==> config.mk <==
export PLATFORM = asap7
export DESIGN_NAME = full_adder_reg
export DESIGN_NICKNAME = d
export VERILOG_FILES = /design/src/rtl/full_adder_reg.sv
export SDC_FILE = /design/constraint.sdc
export NUM_CORES = 1
export LEC_CHECK = 0
export ABC_CLOCK_PERIOD_IN_PS = 580
export BUFFER_PORTS_ARGS = -buffer_cell BUFx2_ASAP7_75t_R
export CAP_MARGIN = 30
export CELL_PAD_IN_SITES_DETAIL_PLACEMENT = 0
export CELL_PAD_IN_SITES_GLOBAL_PLACEMENT = 1
export CORE_AREA = 2 2 6.1 6.3
export CORNER = WC
export CTS_CLUSTER_SIZE = 20
export DETAILED_ROUTE_END_ITERATION = 8
export DIE_AREA = 0 0 8.1 8.3
export MAX_ROUTING_LAYER = M5
export PLACE_DENSITY = 0.46
export REMOVE_ABC_BUFFERS = 1
export SLEW_MARGIN = 20
export SYNTH_ARGS = -nofsm -noshare
export SYNTH_HDL_FRONTEND = slang
export SYNTH_SLANG_ARGS = --single-unit
==> constraint.sdc <==
# times in ps, capacitances in fF
create_clock -name clk -period 580 [get_ports clk]
set_clock_uncertainty 10 [all_clocks]
set_input_delay 29 -clock clk [delete_from_list [all_inputs] [get_ports clk]]
set_output_delay 29 -clock clk [all_outputs]
set_load 2 [all_outputs]
==> src/rtl/full_adder_reg.sv <==
// Registered ripple-carry adder: S/Co = A + B + Ci, captured one cycle after in_valid.
// Define FULL_ADDER_OVF_EN to add the registered signed-overflow output Ov.

module full_adder_cell (
    input  logic a,
    input  logic b,
    input  logic ci,
    output logic s,
    output logic co
);

    assign s  = a ^ b ^ ci;
    assign co = (a & b) | (a & ci) | (b & ci);

endmodule

module full_adder_reg #(
    parameter int WIDTH = 1
) (
    input  logic             clk,
    input  logic             rst,
    input  logic             in_valid,
    input  logic [WIDTH-1:0] A,
    input  logic [WIDTH-1:0] B,
    input  logic             Ci,
    output logic [WIDTH-1:0] S,
    output logic             Co,
`ifdef FULL_ADDER_OVF_EN
    output logic             Ov,
`endif
    output logic             out_valid
);

    logic [WIDTH-1:0] a_gated;
    logic [WIDTH-1:0] b_gated;
    logic [WIDTH-1:0] sum;
    logic [WIDTH:0]   carry;

    // Operands are forced to zero when not qualified so unknowns on an idle bus stay out of the chain.
    assign a_gated  = A & {WIDTH{in_valid}};
    assign b_gated  = B & {WIDTH{in_valid}};
    assign carry[0] = Ci & in_valid;

    for (genvar i = 0; i < WIDTH; i++) begin : g_cell
        full_adder_cell u_cell (
            .a  (a_gated[i]),
            .b  (b_gated[i]),
            .ci (carry[i]),
            .s  (sum[i]),
            .co (carry[i+1])
        );
    end

    always_ff @(posedge clk) begin
        if (rst) begin
            S         <= '0;
            Co        <= 1'b0;
            out_valid <= 1'b0;
        end else begin
            out_valid <= in_valid;
            if (in_valid) begin
                S  <= sum;
                Co <= carry[WIDTH];
            end
        end
    end

`ifdef FULL_ADDER_OVF_EN
    // Signed overflow: carry into the MSB differs from carry out of it.
    always_ff @(posedge clk) begin
        if (rst) begin
            Ov <= 1'b0;
        end else if (in_valid) begin
            Ov <= carry[WIDTH] ^ carry[WIDTH-1];
        end
    end
`endif

endmodule

==> asap7_excerpts/config.mk <==
# Some lines of asap7/config.mk
# A value set with ?= is a default, which the design's own settings replace.
export DONT_USE_CELLS          = *x1p*_ASAP7* *xp*_ASAP7*
export DONT_USE_CELLS          += SDF* ICG*
export PLACE_DENSITY ?= 0.60
export MIN_ROUTING_LAYER       ?= M2
export MIN_CLK_ROUTING_LAYER   ?= M4
export MAX_ROUTING_LAYER       ?= M7
==> asap7_excerpts/tech.lef <==
# Some lines of asap7/lef/asap7_tech_1x_201209.lef
LAYER M2
  TYPE ROUTING ;
  DIRECTION HORIZONTAL ;
  WIDTH 0.018 ;
  PITCH 0.045 0.036 ;
END M2
LAYER M3
  TYPE ROUTING ;
  DIRECTION VERTICAL ;
  PITCH 0.036 ;
  WIDTH 0.018 ;
END M3
LAYER M4
  TYPE ROUTING ;
  DIRECTION HORIZONTAL ;
  PITCH 0.048 ;
  WIDTH 0.024 ;
END M4
LAYER M5
  TYPE ROUTING ;
  DIRECTION VERTICAL ;
  PITCH 0.048 ;
  WIDTH 0.024 ;
END M5
LAYER M6
  TYPE ROUTING ;
  DIRECTION HORIZONTAL ;
  PITCH 0.064 ;
  WIDTH 0.032 ;
END M6
LAYER M7
  TYPE ROUTING ;
  DIRECTION VERTICAL ;
  PITCH 0.064 ;
  WIDTH 0.032 ;
  TYPE ROUTING ;
  DIRECTION VERTICAL ;
END M7
# Some lines of asap7/lef/asap7sc7p5t_28_R_1x_220121a.lef
SITE asap7sc7p5t
  CLASS CORE ;
  SIZE 0.054 BY 0.270 ;
END asap7sc7p5t
==> asap7_excerpts/setRC.tcl <==
# Some lines of asap7/setRC.tcl
# Resistance in kohm and capacitance in fF, per um of wire. Final timing uses extracted values instead.
set_layer_rc -layer M2 -resistance 4.62311E-02 -capacitance 1.84542E-01
set_layer_rc -layer M3 -resistance 3.63251E-02 -capacitance 1.53955E-01
set_layer_rc -layer M4 -resistance 2.03083E-02 -capacitance 1.89434E-01
set_layer_rc -layer M5 -resistance 1.93005E-02 -capacitance 1.71593E-01
set_layer_rc -layer M6 -resistance 1.18619E-02 -capacitance 1.76146E-01
set_layer_rc -layer M7 -resistance 1.25311E-02 -capacitance 1.47030E-01
set_wire_rc -signal -resistance 3.23151E-02 -capacitance 1.73323E-01
set_wire_rc -clock -resistance 5.13971E-02 -capacitance 1.44549E-01
==> asap7_excerpts/cells.lib <==
/* An excerpt, not the whole library; the values are those that the flow read. Cells: for some kinds
   of gate, the type with the most total area after synthesis of run 1. It also covers part of the
   worst setup path after layout of run 1. Some of that path's arcs have their delay table, with
   only the index points near the path's slews and loads. The other tables are samples, cut to their
   first index points. All files have the units and conditions of the first. Other cells, attributes
   and tables are omitted. */
/* asap7/lib/NLDM/asap7sc7p5t_INVBUF_RVT_SS_nldm_220122.lib.gz */
library (asap7sc7p5t_INVBUF_RVT_SS_nldm_211120) {
  delay_model : table_lookup;
  capacitive_load_unit (1,ff);
  leakage_power_unit : "1pW";
  time_unit : "1ps";
  voltage_unit : "1V";
  nom_temperature : 100;
  nom_voltage : 0.63;
  operating_conditions (PVT_0P63V_100C) {
    process : 1;
    temperature : 100;
    voltage : 0.63;
  }
  lu_table_template (delay_template_7x7_x1) {
    variable_1 : input_net_transition;
    variable_2 : total_output_net_capacitance;
  }
  power_lut_template (power_template_7x7_x1) {
    variable_1 : input_transition_time;
    variable_2 : total_output_net_capacitance;
  }
  cell (BUFx2_ASAP7_75t_R) {
    area : 0.0729;
    pin (Y) {
      direction : output;
      function : "A";
      timing () {
        related_pin : "A";
        timing_sense : positive_unate;
        timing_type : combinational;
        cell_rise (delay_template_7x7_x1) {
          index_1 ("5, 10, 20, 40");
          index_2 ("1.44, 2.88");
          values ( \
            "24.4071, 29.7048", \
            "26.3042, 31.6256", \
            "29.897, 35.1704", \
            "36.702, 41.9959" \
          );
        }
      }
    }
    pin (A) {
      direction : input;
      capacitance : 0.5065;
    }
  }
  cell (INVx1_ASAP7_75t_R) {
    area : 0.04374;
    leakage_power () {
      value : 707.158;
    }
    pin (Y) {
      direction : output;
      function : "!A";
      timing () {
        related_pin : "A";
        timing_sense : negative_unate;
        timing_type : combinational;
        cell_rise (delay_template_7x7_x1) {
          index_1 ("20, 40, 80");
          index_2 ("0.72, 1.44, 2.88");
          values ( \
            "15.21, 20.0288, 29.3156", \
            "20.1677, 26.8262, 36.9058", \
            "26.7299, 36.0015, 49.924" \
          );
        }
      }
      internal_power () {
        related_pin : "A";
        rise_power (power_template_7x7_x1) {
          index_1 ("5, 10, 20");
          index_2 ("0.72, 1.44");
          values ( \
            "0.0958784, 0.0973585", \
            "0.0931376, 0.0952473", \
            "0.0899971, 0.0914557" \
          );
        }
      }
    }
    pin (A) {
      direction : input;
      capacitance : 0.578766;
    }
  }
}
/* asap7/lib/NLDM/asap7sc7p5t_OA_RVT_SS_nldm_211120.lib.gz */
library (asap7sc7p5t_OA_RVT_SS_nldm_211120) {
  cell (OA21x2_ASAP7_75t_R) {
    area : 0.10206;
    leakage_power () {
      value : 2495.68;
    }
    pin (Y) {
      direction : output;
      function : "(A1 * B) + (A2 * B)";
    }
    pin (A1) {
      direction : input;
      capacitance : 0.513005;
    }
    pin (A2) {
      direction : input;
      capacitance : 0.542924;
    }
    pin (B) {
      direction : input;
      capacitance : 0.531608;
    }
  }
}
/* asap7/lib/NLDM/asap7sc7p5t_SEQ_RVT_SS_nldm_220123.lib */
library (asap7sc7p5t_SEQ_RVT_SS_nldm_220123) {
  lu_table_template (delay_template_7x7) {
    variable_1 : input_net_transition;
    variable_2 : total_output_net_capacitance;
  }
  power_lut_template (passive_power_template_7x1) {
    variable_1 : input_transition_time;
  }
  cell (DFFHQNx1_ASAP7_75t_R) {
    area : 0.2916;
    leakage_power () {
      value : 3148.24;
    }
    pin (QN) {
      direction : output;
      function : "IQN";
      timing () {
        related_pin : "CLK";
        timing_sense : non_unate;
        timing_type : rising_edge;
        cell_fall (delay_template_7x7) {
          index_1 ("5, 10, 20, 40");
          index_2 ("0.72, 1.44");
          values ( \
            "68.9433, 77.2515", \
            "70.7562, 79.0601", \
            "74.375, 82.6789", \
            "81.2066, 89.5065" \
          );
        }
      }
    }
    pin (CLK) {
      direction : input;
      capacitance : 0.446638;
      internal_power () {
        when : "(!D * !QN)";
        fall_power (passive_power_template_7x1) {
          index_1 ("5, 10");
          values ( \
            "0.451302, 0.449199" \
          );
        }
      }
    }
    pin (D) {
      direction : input;
      capacitance : 0.524726;
    }
    ff (IQN,IQNN) {
      clocked_on : "CLK";
      next_state : "!D";
    }
  }
}
Yosys cells after proc, flatten, opt, wreduce, memory -nomap -nowiden
Index checks and enable logic that the tools add are counted.
- flip-flop bits (word level): 3
- logic and storage cells: 13
- input port bits: 6
- output and inout bits: 3
- bitwise operators: 10
- operators by type and width (cell ; count):
    1-bit bitwise AND ; 6
    1-bit OR ; 2
    1-bit bitwise XOR ; 2

Logic depth before layout (Yosys ltp)
Gate-level depths: netlist of run 1.
- depth in word-level cells: 4
- gate-level depth with buffers: 3
- depth with buffers taken out: 3

By module
A second synthesis of run 1 with hierarchy kept.
- cell total of the unflattened synthesis: 21
- area, all modules: 2.566 sq um
- by module, submodules not included (module ; area each (sq um) ; seq. area each (sq um) ; cells an instance ; instances):
    full_adder_reg ; 2.216 ; 0.875 ; 18 ; 1
    full_adder_cell ; 0.350 ; 0.000 ; 3 ; 1

Least setup slack after synthesis of run 1
OpenSTA, ideal clock, no wires.
- path kind: reg-to-reg
- start point: reg, netlist name Co
- end point: reg Co
- arrival time: 164.2 ps
- library setup time: 28.2 ps
- path buffers: 0
- setup slack: 377.6 ps
- cell stages (with the launch flop): 4
- period minus slack after synthesis: 202.4 ps
- cells stage by stage: DFFHQNx1 > INVx1 > OA21x2 > OA21x2
- RTL lines (item ; line ; text):
    end signal, assigned ; 63 ; Co <= carry[WIDTH];
    end, declared ; 27 ; output logic Co,

Final worst setup path of run 1
- start point: reg S
- end point: out S
- RTL lines (item ; line ; text):
    start, declared ; 26 ; output logic [WIDTH-1:0] S,
    start signal, assigned ; 62 ; S <= sum;
No word-level cell between the ends.

Cells and area after synthesis of run 1, for the excerpt's cell types
- cells by type (cell type ; count ; area (sq um)):
    DFFHQNx1 ; 3 ; 0.875
    INVx1 ; 7 ; 0.306
    OA21x2 ; 2 ; 0.204
    types not in the excerpt (8) ; 8 ; 0.933
    all cells ; 20 ; 2.318

Worst setup path after layout of run 1, arc by arc
With extracted wires. A load is pins plus wire; the timer also models wire resistance, so a delay can differ from the table's value at that load.
- path kind: reg-to-output
- clock arrival at the launching flip-flop: 49.0 ps
- arc by arc (cell type ; pins ; edge in and out ; input wire delay (ps) ; input transition (ps) ; fanout ; output load (fF) ; cell delay (ps)):
    DFFHQNx1 ; CLK->QN ; rise->fall ; 0.0 ; 13.6 ; 2 ; 1.30 ; 78.7
    INVx1 ; A->Y ; fall->rise ; 0.1 ; 37.9 ; 1 ; 0.52 ; 17.8
    BUFx2 ; A->Y ; rise->rise ; 0.0 ; 19.8 ; 1 ; 2.20 ; 32.5
- arrival time: 178.4 ps
- required time: 541.0 ps
- setup slack: 362.6 ps

==> results.md, run 1 <==
* Fin nets at 39
* Req. time, crit path at 541 ps
* Hold WC Path Type: in2reg
* Final hold violation count at 0
* Htree depth at 1
* CORE AREA at 16.2 µm²
* MaxCap Viol Count at 0
* Setup bufs post-CTS at 0
* Grt peak-use layer: M2
* Setup TNS at 0 ps
* Cells after Synth at 20
* Drt drc at 0
* Slew headroom at 0.878
* Worst-path clk slew at 14 ps
* Levels on crit path at 2
* Layout cell share with drive strength beyond 1 at 0.531
* Crit Path Class: reg2out
* Fmax at 4600 MHz
* Critical Path End Type: primary output
* Rows at 15
* Clock root buffer: BUFx2
* Slew Limit Fails at 0
* CP Data Arrival Time at 178 ps
* First-pass GRT wire length at 79 µm
* Grt M2 use at 0.0186
* I/O pins at 9
* Port bufs at 8
* Post-synthesis cell type count at 11
* All-Layer GR Usage at 0.0139
* M4 usage at 0.00720
* Vias in the first global route at 208
* Largest net degree at the start of global routing at 7
* Die area at 67.2 µm²
* DR WL/cell at 0.790 µm
* Synth Area per Inst at 0.116 µm²
* Area grow syn2layout at 75.5%
* Total grt overflow at 0
* Antenna-violating nets left at 0
* Initial Util at 0.143
* 1st-iter DRT viols at 7
* RSZ-0062 raised after global routing: no
* Clock Path Buffers at 2
* Pre-antenna DRT Iters at 2
* Element type at the critical path start: register
* Clock buffer count from CTS at 3
* Post-CTS resize count at 0
* Yosys warning total at 1
* Setup violators final at 0
* Seq/Total Area, Yosys at 0.377
* Worst Reg-to-Reg Cells at 3
* Max incr delay on CP at 79 ps
* Crit-path leading delay family: flip-flops
* Leak at 38.7 nW
* N_diodes at 0
* Mapped cell area at 2.32 µm²
* Final critical-path required period at 217 ps
* Via count at 178
* Die Y-Extent at 8.30 µm
* Peak supply drop at 603 µV
* Status: complete, no violations
* M3 Use GR at 0.0121
* WP buf/inv at 2
* Place WS at 373 ps
* Clk Latency, worst-skew pair at 49 ps
* CP cell instances: INVx1 -> BUFx2
* Worst-path cell with the longest stage delay: DFFHQNx1
* Clk sinks at 3
* Worst Tran Pin Value at 39.0 ps
* Synthesis-stage register bit count at 3
* GP Congestion at 0.509
* Final clock period utilization by the worst path at 0.375
* Final WS setup at 363 ps
* CTS tree: done
* Cts hold-fix bufs at 0
* WL final at 49 µm
* Maximum fanout along the worst path at 2
* Die Wd at 8.10 µm
* Hold Crit Depth at 2
* Dpl hpwl at 45.2 µm
* PD cells at 3920 mW/mm²
* Avg Vias per Cell at 2.87
-- through the flow --
stage	std cells	cell area (µm²)	util	total power, W	hold slack [ps]
CTS	62	4.07	0.251	0.0000161	14.7
global route	62	4.07	0.251	0.0000166	15.7
floorplan	20	2.32	-	0.00000713	29.9
detailed placement	58	3.78	0.233	0.00000845	69.2
finish	62	4.07	0.251	0.0000159	15.0
global placement	58	3.78	0.233	0.00000842	69.2
-- Yosys cell counts --
library cell	n	area, µm²
DFFHQNx1	3	0.875
OR3x2	1	0.102
OR3x1	1	0.0875
OA21x2	2	0.204
INVx1	7	0.306
AND2x2	1	0.0875
AND4x1	1	0.102
NAND2x1	1	0.0875
NOR3x1	1	0.160
XOR2x1	1	0.175
MAJx2	1	0.131
-- worst register-to-register path, stage by stage (launching register included) --
cell and delay (ps):
DFFHQNx1 79, OR3x1 49, INVx1 14, OR3x2 24
-- area by class of cell --
type	instances	area, µm²
clock buffers	4	0.292
fillers	78	12.1
inverters	7	0.306
multi-input cells	10	1.14
flip-flops and latches	3	0.875
well taps	30	0.875
repair buffers	8	0.583
-- power breakdown --
| part | switching [W] | internal, W |
|---|---|---|
| registers | 0.000000121 | 0.00000526 |
| logic | 0.00000135 | 0.00000152 |
| clock network | 0.00000231 | 0.00000534 |
-- routing by layer --
| metal | wire, µm | vias up |
|---|---|---|
| M1 | - | 82 |
| M2 | 19 | 78 |
| M3 | 14 | 13 |
| M4 | 7 | 5 |
| M5 | 6 | 0 |
| M6 | 0 | 0 |
| M7 | 0 | - |
-- state kept, by name, indices dropped and copies added, names as in the netlist --
| register | flops |
|---|---|
| S | 1 |
| Co | 1 |
| out_valid | 1 |
-- logic make-up after synthesis --
family,after synthesis,share of synthesized area
simple gates,6,0.270
flops,3,0.377
xor+xnor,1,0.0755
fa+ha+maj,1,0.0566
compound gates,2,0.0881
buf+inv,7,0.132
-- cell usage in the layout, fill, tap and decap left out --
cell type / n
AND4x1: 1
NOR3x1: 1
AND2x2: 1
OA21x2: 2
BUFx2: 12
MAJx2: 1
OR3x1: 1
INVx1: 7
XOR2x1: 1
OR3x2: 1
DFFHQNx1: 3
NAND2x1: 1
-- worst paths after layout --
path	end	slack, ps	start
min reg2reg	Co	114	Co
max reg2reg	S	389	S
max	S	363	S
min	out_valid	15	in_valid
(Power assumes the default switching activity.)
==> run 2: changes to the inputs <==
--- a/config.mk
+++ b/config.mk
@@ -5,7 +5,7 @@
 export SDC_FILE = /design/constraint.sdc
 export NUM_CORES = 1
 export LEC_CHECK = 0
-export ABC_CLOCK_PERIOD_IN_PS = 580
+export ABC_CLOCK_PERIOD_IN_PS = 215
 export BUFFER_PORTS_ARGS = -buffer_cell BUFx2_ASAP7_75t_R
 export CAP_MARGIN = 30
 export CELL_PAD_IN_SITES_DETAIL_PLACEMENT = 0
==> constraint.sdc (replaced) <==
# times in ps, capacitances in fF
create_clock -name clk -period 215 [get_ports clk]
set_clock_uncertainty 10 [all_clocks]
set_input_delay 10.75 -clock clk [delete_from_list [all_inputs] [get_ports clk]]
set_output_delay 10.75 -clock clk [all_outputs]
set_load 2 [all_outputs]
==> run 2 against run 1 <==
- global-route usage is 0.068 points lower
- non-clock buffer count is 1 higher
- clock power grew to 2.7 times the previous value
- register-to-register slack worse by 360 ps
- worst hold slack worse by 14 ps
- worst setup slack worse by 350 ps
- first-iteration DRC count is 100% lower
- sequential power grew to 2.7 times the previous value
- final cell count is 1.6% higher
- total power grew to 2.7 times the previous value
- largest power group unchanged
- clock-buffer cell count stayed put
==> results.md, run 2 (synthesis gave the netlist of run 1 again) <==
* Setup violators final at 0 (unchanged)
* Slew headroom at 0.880 (was 0.878)
* Final Power at 0.0000433 W (was 0.0000159 W)
* Clock root buffer: BUFx2 (unchanged)
* Status: complete, no violations (unchanged)
* Place WS at 16.2 ps (was 373 ps)
* Crit-path leading delay family: flip-flops (unchanged)
* Setup crit start: S (unchanged)
* Core Util, Final at 0.256 (was 0.251)
* DR WL/cell at 0.746 µm (was 0.790 µm)
* Reg-to-Reg End: S (unchanged)
* Antenna-violating nets left at 0 (unchanged)
* Drt drc at 0 (unchanged)
* PD cells at 10400 mW/mm² (was 3920 mW/mm²)
* CTS tree: done (unchanged)
* Hold WC Path Type: in2reg (unchanged)
* 1st-iter DRT viols at 0 (was 7)
* Worst Tran Pin Value at 38.4 ps (was 39.0 ps)
* Via count at 184 (was 178)
* Commonest non-fill, non-tap cells in the layout: 13 x BUFx2, 7 x INVx1, 3 x DFFHQNx1 (was 12 x BUFx2, 7 x INVx1, 3 x DFFHQNx1)
* Final critical-path required period at 199 ps
* Most common cell after layout, fill and taps aside: BUFx2 (unchanged)
* Fmax at 5030 MHz
* Max incr delay on CP at 78 ps (was 79 ps)
* DRT M2 WL at 18 µm (was 19 µm)
* Hold Crit Endpoint: out_valid (unchanged)
* Worst-path cell with the longest stage delay: DFFHQNx1 (unchanged)
* All-Layer GR Usage at 0.0132 (was 0.0139)
* Port bufs at 8 (unchanged)
* Clk Latency, worst-skew pair at 49 ps (about the same)
* Die area at 67.2 µm² (unchanged)
* Final WS setup at 16.1 ps (was 363 ps)
* MaxCap Viol Count at 0 (unchanged)
* WP buf/inv at 2 (unchanged)
* Setup TNS at 0 ps (unchanged)
* Htree depth at 1 (unchanged)
* Final clock period utilization by the worst path at 0.925
* Setup bufs post-CTS at 0 (unchanged)
* Total grt overflow at 0 (unchanged)
* Crit Path Class: reg2out (unchanged)
* GP Congestion at 0.509 (about the same)
* Largest net degree at the start of global routing at 7 (unchanged)
* Worst-path clk slew at 14 ps (about the same)
* Maximum fanout along the worst path at 2 (unchanged)
* Final hold violation count at 0 (unchanged)
* Critical Path End Type: primary output (unchanged)
* Dpl hpwl at 43.6 µm (was 45.2 µm)
* Layout cell share with drive strength beyond 1 at 0.545 (was 0.531)
* Peak supply drop at 1750 µV (was 603 µV)
* Clk sinks at 3 (unchanged)
* Die Wd at 8.10 µm (unchanged)
* CP cell instances: INVx1 -> BUFx2 (unchanged)
* Vias in the first global route at 193 (was 208)
* Slew Limit Fails at 0 (unchanged)
* Initial Util at 0.143 (unchanged)
* N_diodes at 0 (unchanged)
* HP Start: rst (was in_valid)
* CP Data Arrival Time at 178 ps (about the same)
* Element type at the critical path start: register (unchanged)
* WL final at 47 µm (was 49 µm)
* Clock Path Buffers at 2 (unchanged)
* Avg Vias per Cell at 2.92 (was 2.87)
* M3 WL at 15 µm (was 14 µm)
* Clock buffer count from CTS at 3 (unchanged)
* Die Y-Extent at 8.30 µm (unchanged)
* Pre-antenna DRT Iters at 1 (was 2)
* CORE AREA at 16.2 µm² (unchanged)
* Hold Crit Depth at 3 (was 2)
* First-pass GRT wire length at 71 µm (was 79 µm)
* Req. time, crit path at 194 ps (was 541 ps)
* Rows at 15 (unchanged)
* FF-to-FF Start: S (unchanged)
* Worst Reg-to-Reg Cells at 3 (unchanged)
* Area grow syn2layout at 78.6% (was 75.5%)
* Largest regs: Co x1, S x1, out_valid x1 (unchanged)
* Leak at 39.6 nW (was 38.7 nW)
* RSZ-0062 raised after global routing: no (unchanged)
* Fin nets at 40 (was 39)
* M4 WL post-DR at 6 µm (was 7 µm)
* I/O pins at 9 (unchanged)
* R2R Setup Slk at 25 ps (was 389 ps)
-- run 2: power breakdown --
part / switching [W] / internal (W) / total [W]
Sequential: 0.000000321 / 0.0000142 / 0.0000145
Combinational: 0.00000368 / 0.00000429 / 0.00000799
Clock: 0.00000633 / 0.0000144 / 0.0000208
-- run 2: final cells by class --
cell class / count / area, µm²
timing repair buffer: 9 / 0.656
fill: 77 / 12.0
tap: 30 / 0.875
clock buffer: 4 / 0.292
sequential: 3 / 0.875
multi-input combinational: 10 / 1.14
inverter: 7 / 0.306
-- run 2: layer usage --
metal  share of wire  vias up  global-route usage
M1                 -       84                   -
M2              0.38       82              0.0150
M3              0.32       12              0.0139
M4              0.13        6             0.00480
M5              0.13        0              0.0187
M6                 0        0                   -
M7                 0        -                   -
-- run 2: worst max-delay path by stage --
stage,end,depth (start not counted)
2_1_floorplan,Co,3
3_3_place_gp,S,3
3_5_place_dp,S,3
4_1_cts,S,2
5_1_grt,S,2
6_report,S,2
-- run 2: timing repair --
item / in CTS / in global routing
hold endpoints to repair: 1 / 0
setup endpoints to repair: 0 / 0
resized for setup: 0 / 0
hold buffers: 1 / 0
-- run 2: worst reg2reg max path, stage delays in order (launching register included) --
cell and delay, ps:
DFFHQNx1 78, OR3x1 49, INVx1 13, OR3x2 24
-- run 2: metrics by stage --
step / area (µm²) / hold slack [ps] / cells
floorplan: 2.32 / 11.7 / 20
global placement: 3.78 / 50.8 / 58
detailed placement: 3.78 / 50.7 / 58
CTS: 4.14 / 1.05 / 63
global route: 4.14 / 0.131 / 63
finish: 4.14 / 1.31 / 63
==> run 3: changes to the inputs <==
--- a/config.mk
+++ b/config.mk
@@ -16,9 +16,11 @@
 export DETAILED_ROUTE_END_ITERATION = 8
 export DIE_AREA = 0 0 8.1 8.3
 export MAX_ROUTING_LAYER = M5
-export PLACE_DENSITY = 0.46
+export PLACE_DENSITY = 0.47
 export REMOVE_ABC_BUFFERS = 1
 export SLEW_MARGIN = 20
 export SYNTH_ARGS = -nofsm -noshare
 export SYNTH_HDL_FRONTEND = slang
+export SYNTH_HIERARCHICAL = 1
+export SYNTH_MINIMUM_KEEP_SIZE = 0
 export SYNTH_SLANG_ARGS = --single-unit
==> run 3 against run 2 <==
- the flow now finishes with violations (setup timing)
- largest cell class unchanged
- critical endpoint is now S
- global-route usage is 0.081 points higher
- total power is 9.3% higher
- non-clock buffer count is 3 higher
==> results.md, run 3 <==
* Area grow syn2layout at 93.8% (was 78.6%)
* Req. time, crit path at 234 ps (was 194 ps)
* Setup violators final at 1 (was 0)
* Fin nets at 44 (was 40)
* Pre-antenna DRT Iters at 1 (unchanged)
* Initial Util at 0.159 (was 0.143)
* I/O pins at 9 (unchanged)
* Maximum fanout along the worst path at 4 (was 2)
* N_diodes at 0 (unchanged)
* M3 WL at 17 µm (was 15 µm)
* Via count at 185 (was 184)
* Die area at 67.2 µm² (unchanged)
* CORE AREA at 16.2 µm² (unchanged)
* Die Y-Extent at 8.30 µm (unchanged)
* Fin cells at 66 (was 63)
* Yosys warning total at 33 (was 1)
* Async SR Flop Fraction at 0 (unchanged)
* Final clock period utilization by the worst path at 1.00 (was 0.925)
* Final instance area at 4.97 µm² (was 4.14 µm²)
* Synth top cells by count: 4 x AND2x2, 4 x INVx1, 3 x DFFHQNx1 (was 7 x INVx1, 3 x DFFHQNx1, 2 x OA21x2)
* Largest net degree at the start of global routing at 6 (was 7)
* Die Wd at 8.10 µm (unchanged)
* Rows at 15 (unchanged)
* DP Area at 4.04 µm² (was 3.78 µm²)
* Hold WC Path Type: in2reg (unchanged)
* DR WL/cell at 0.758 µm (was 0.746 µm)
* Biggest area consumer among synthesized cells: DFFHQNx1 (unchanged)
* Failing checks: setup timing
* Worst-path clk slew at 15 ps (was 14 ps)
* Dpl hpwl at 44.3 µm (was 43.6 µm)
* Clk Latency, worst-skew pair at 49 ps (about the same)
* Leak at 64.3 nW (was 39.6 nW)
* Setup crit start: in_valid (was S)
* Synth Area per Inst at 0.122 µm² (was 0.116 µm²)
* Synth area leaders: DFFHQNx1 34%, AND2x2 14%, AND2x4 11% (was DFFHQNx1 38%, INVx1 13%, OA21x2 8.8%)
* Post-synth top area share at 0.341 (was 0.377)
* Post-synthesis cell type count at 9 (was 11)
* Port bufs at 8 (unchanged)
* Final critical-path required period at 216 ps (was 199 ps)
* Fmax at 4630 MHz (was 5030 MHz)
* PD cells at 9510 mW/mm² (was 10400 mW/mm²)
* Clock buffer count from CTS at 3 (unchanged)
* Slew Limit Fails at 0 (unchanged)
* Critical Path End Type: register (was primary output)
* Element type at the critical path start: input pin (was register)
* Seq. cell area at 0.875 µm² (unchanged)
* DRT M2 WL at 16 µm (was 18 µm)
* Highest routed layer: M5 (unchanged)
* Largest regs: Co x1, S x1, out_valid x1 (unchanged)
* Clock root buffer: BUFx2 (unchanged)
* Cells after Synth at 21 (was 20)
* Crit Path Class: in2reg (was reg2out)
* Slew headroom at 0.753 (was 0.880)
* M4 WL post-DR at 9 µm (was 6 µm)
* WL final at 50 µm (was 47 µm)
* Commonest non-fill, non-tap cells in the layout: 11 x BUFx2, 5 x AND2x4, 4 x INVx1 (was 13 x BUFx2, 7 x INVx1, 3 x DFFHQNx1)
* Reg-to-Reg End: Co (was S)
* Worst Tran Pin Value at 79.0 ps (was 38.4 ps)
* Final WS setup at -1.06 ps (was 16.1 ps)
* All-Layer GR Usage at 0.0140 (was 0.0132)
* Status: complete, but fails checks (was complete, no violations)
* Clock Path Buffers at 2 (unchanged)
* Multi-input gate area at 1.40 µm² (was 1.14 µm²)
* Avg Vias per Cell at 2.80 (was 2.92)
* Cell count after placement at 60 (was 58)
* Clk sinks at 3 (unchanged)
* Peak supply drop at 2900 µV (was 1750 µV)
* Most common cell after layout, fill and taps aside: BUFx2 (unchanged)
* GP Congestion at 0.539 (was 0.509)
* Synthesis-stage register bit count at 3 (unchanged)
* CP Data Arrival Time at 235 ps (was 178 ps)
* Total grt overflow at 0 (unchanged)
* Vias in the first global route at 218 (was 193)
* Htree depth at 1 (unchanged)
* Worst Reg-to-Reg Cells at 3 (unchanged)
* MaxCap Viol Count at 0 (unchanged)
* RSZ-0062 raised after global routing: yes (was no)
* First-pass GRT wire length at 82 µm (was 71 µm)
* CTS tree: done (unchanged)
* Fillers at 89 (was 77)
* Layout cell share with drive strength beyond 1 at 0.722 (was 0.545)
* Antenna-violating nets left at 0 (unchanged)
* Main flop type after synthesis: DFFHQNx1 (unchanged)
* Core Util, Final at 0.307 (was 0.256)
* Seq/Total Area, Yosys at 0.341 (was 0.377)
* 1st-iter DRT viols at 0 (unchanged)
* FF-to-FF Start: Co (was S)
* Drt drc at 0 (unchanged)
* R2R Setup Slk at 27 ps (was 25 ps)
* Worst Setup EP: S (unchanged)
* Mapped cell area at 2.57 µm² (was 2.32 µm²)
* Final hold violation count at 0 (unchanged)
==> run 3: cell count changes after synthesis <==
cell,change
NOR2x1,+2
OR3x2,-1
OR3x1,-1
AND2x4,+2
NAND2x1,-1
AND2x2,+3
INVx3,+2
FAx1,+1
MAJx2,-1
BUFx6f,+1
AND4x1,-1
INVx1,-3
NOR3x1,-1
XOR2x1,-1
==> run 3: metrics by stage <==
step	power (W)	TNS, ps	setup WS [ps]	hold slack (ps)
detailed placement	0.0000244	-88.6	-77.8	44.3
floorplan	0.0000204	-25.1	-25.1	11.7
CTS	0.0000478	-2.19	-2.19	12.9
global placement	0.0000243	-81.8	-73.7	42.8
global route	0.0000493	-8.47	-8.47	12.8
finish	0.0000473	-1.06	-1.06	13.0
==> run 3: worst min path at each step <==
| stage | start | to | slack [ps] | cells after the start |
|---|---|---|---|---|
| floorplan | in_valid | out_valid | 12 | 1 |
| global placement | rst | Co | 43 | 3 |
| detailed placement | rst | S | 44 | 3 |
| CTS | rst | Co | 13 | 4 |
| global route | rst | Co | 13 | 4 |
| finish | rst | Co | 13 | 4 |
==> run 3: timing repair <==
action / in CTS / in global routing
pin swaps: 5 / 0
resized for setup: 13 / 0
gates cloned: 0 / 0
setup buffers: 0 / 1
endpoints found under the setup margin: 1 / 2
hold buffers: 1 / 0
hold endpoints to repair: 3 / 0
==> run 3: worst max-delay path: stages <==
cell     delay [ps]
BUFx12f          21
AND2x4           27
FAx1             77
BUFx3            37
INVx3            10
AND2x4           24
OA21x2           28
==> run 3: cell type report <==
type / count / area share
multi-input cells: 11 / 0.282
clock buffers: 4 / 0.0587
inverters: 6 / 0.0645
well taps: 30 / 0.176
flip-flops and latches: 3 / 0.176
repair buffers: 12 / 0.243
==> run 3: kinds of logic (layout without fill, tap and decap cells) <==
| group | Yosys count | after routing | share of synthesized area |
|---|---|---|---|
| compound gates | 2 | 2 | 0.0795 |
| fa+ha+maj | 1 | 1 | 0.0795 |
| buf+inv | 7 | 22 | 0.182 |
| flops | 3 | 3 | 0.341 |
| simple gates | 8 | 8 | 0.318 |
==> run 3: layer usage <==
layer | GRT usage | vias up
M1 | - | 85
M3 | 0.0149 | 11
M7 | - | -
M4 | 0.0114 | 5
M5 | 0.0156 | 0
M2 | 0.0139 | 84
M6 | - | 0
==> run 3: power breakdown <==
group | switching, W | internal (W) | total (W) | leakage (nW)
sequential | 0.000000377 | 0.0000140 | 0.0000144 | 8.19
combinational | 0.00000427 | 0.00000775 | 0.0000121 | 52.4
clock | 0.00000637 | 0.0000144 | 0.0000208 | 3.77
total | 0.0000110 | 0.0000362 | 0.0000473 | 64.3
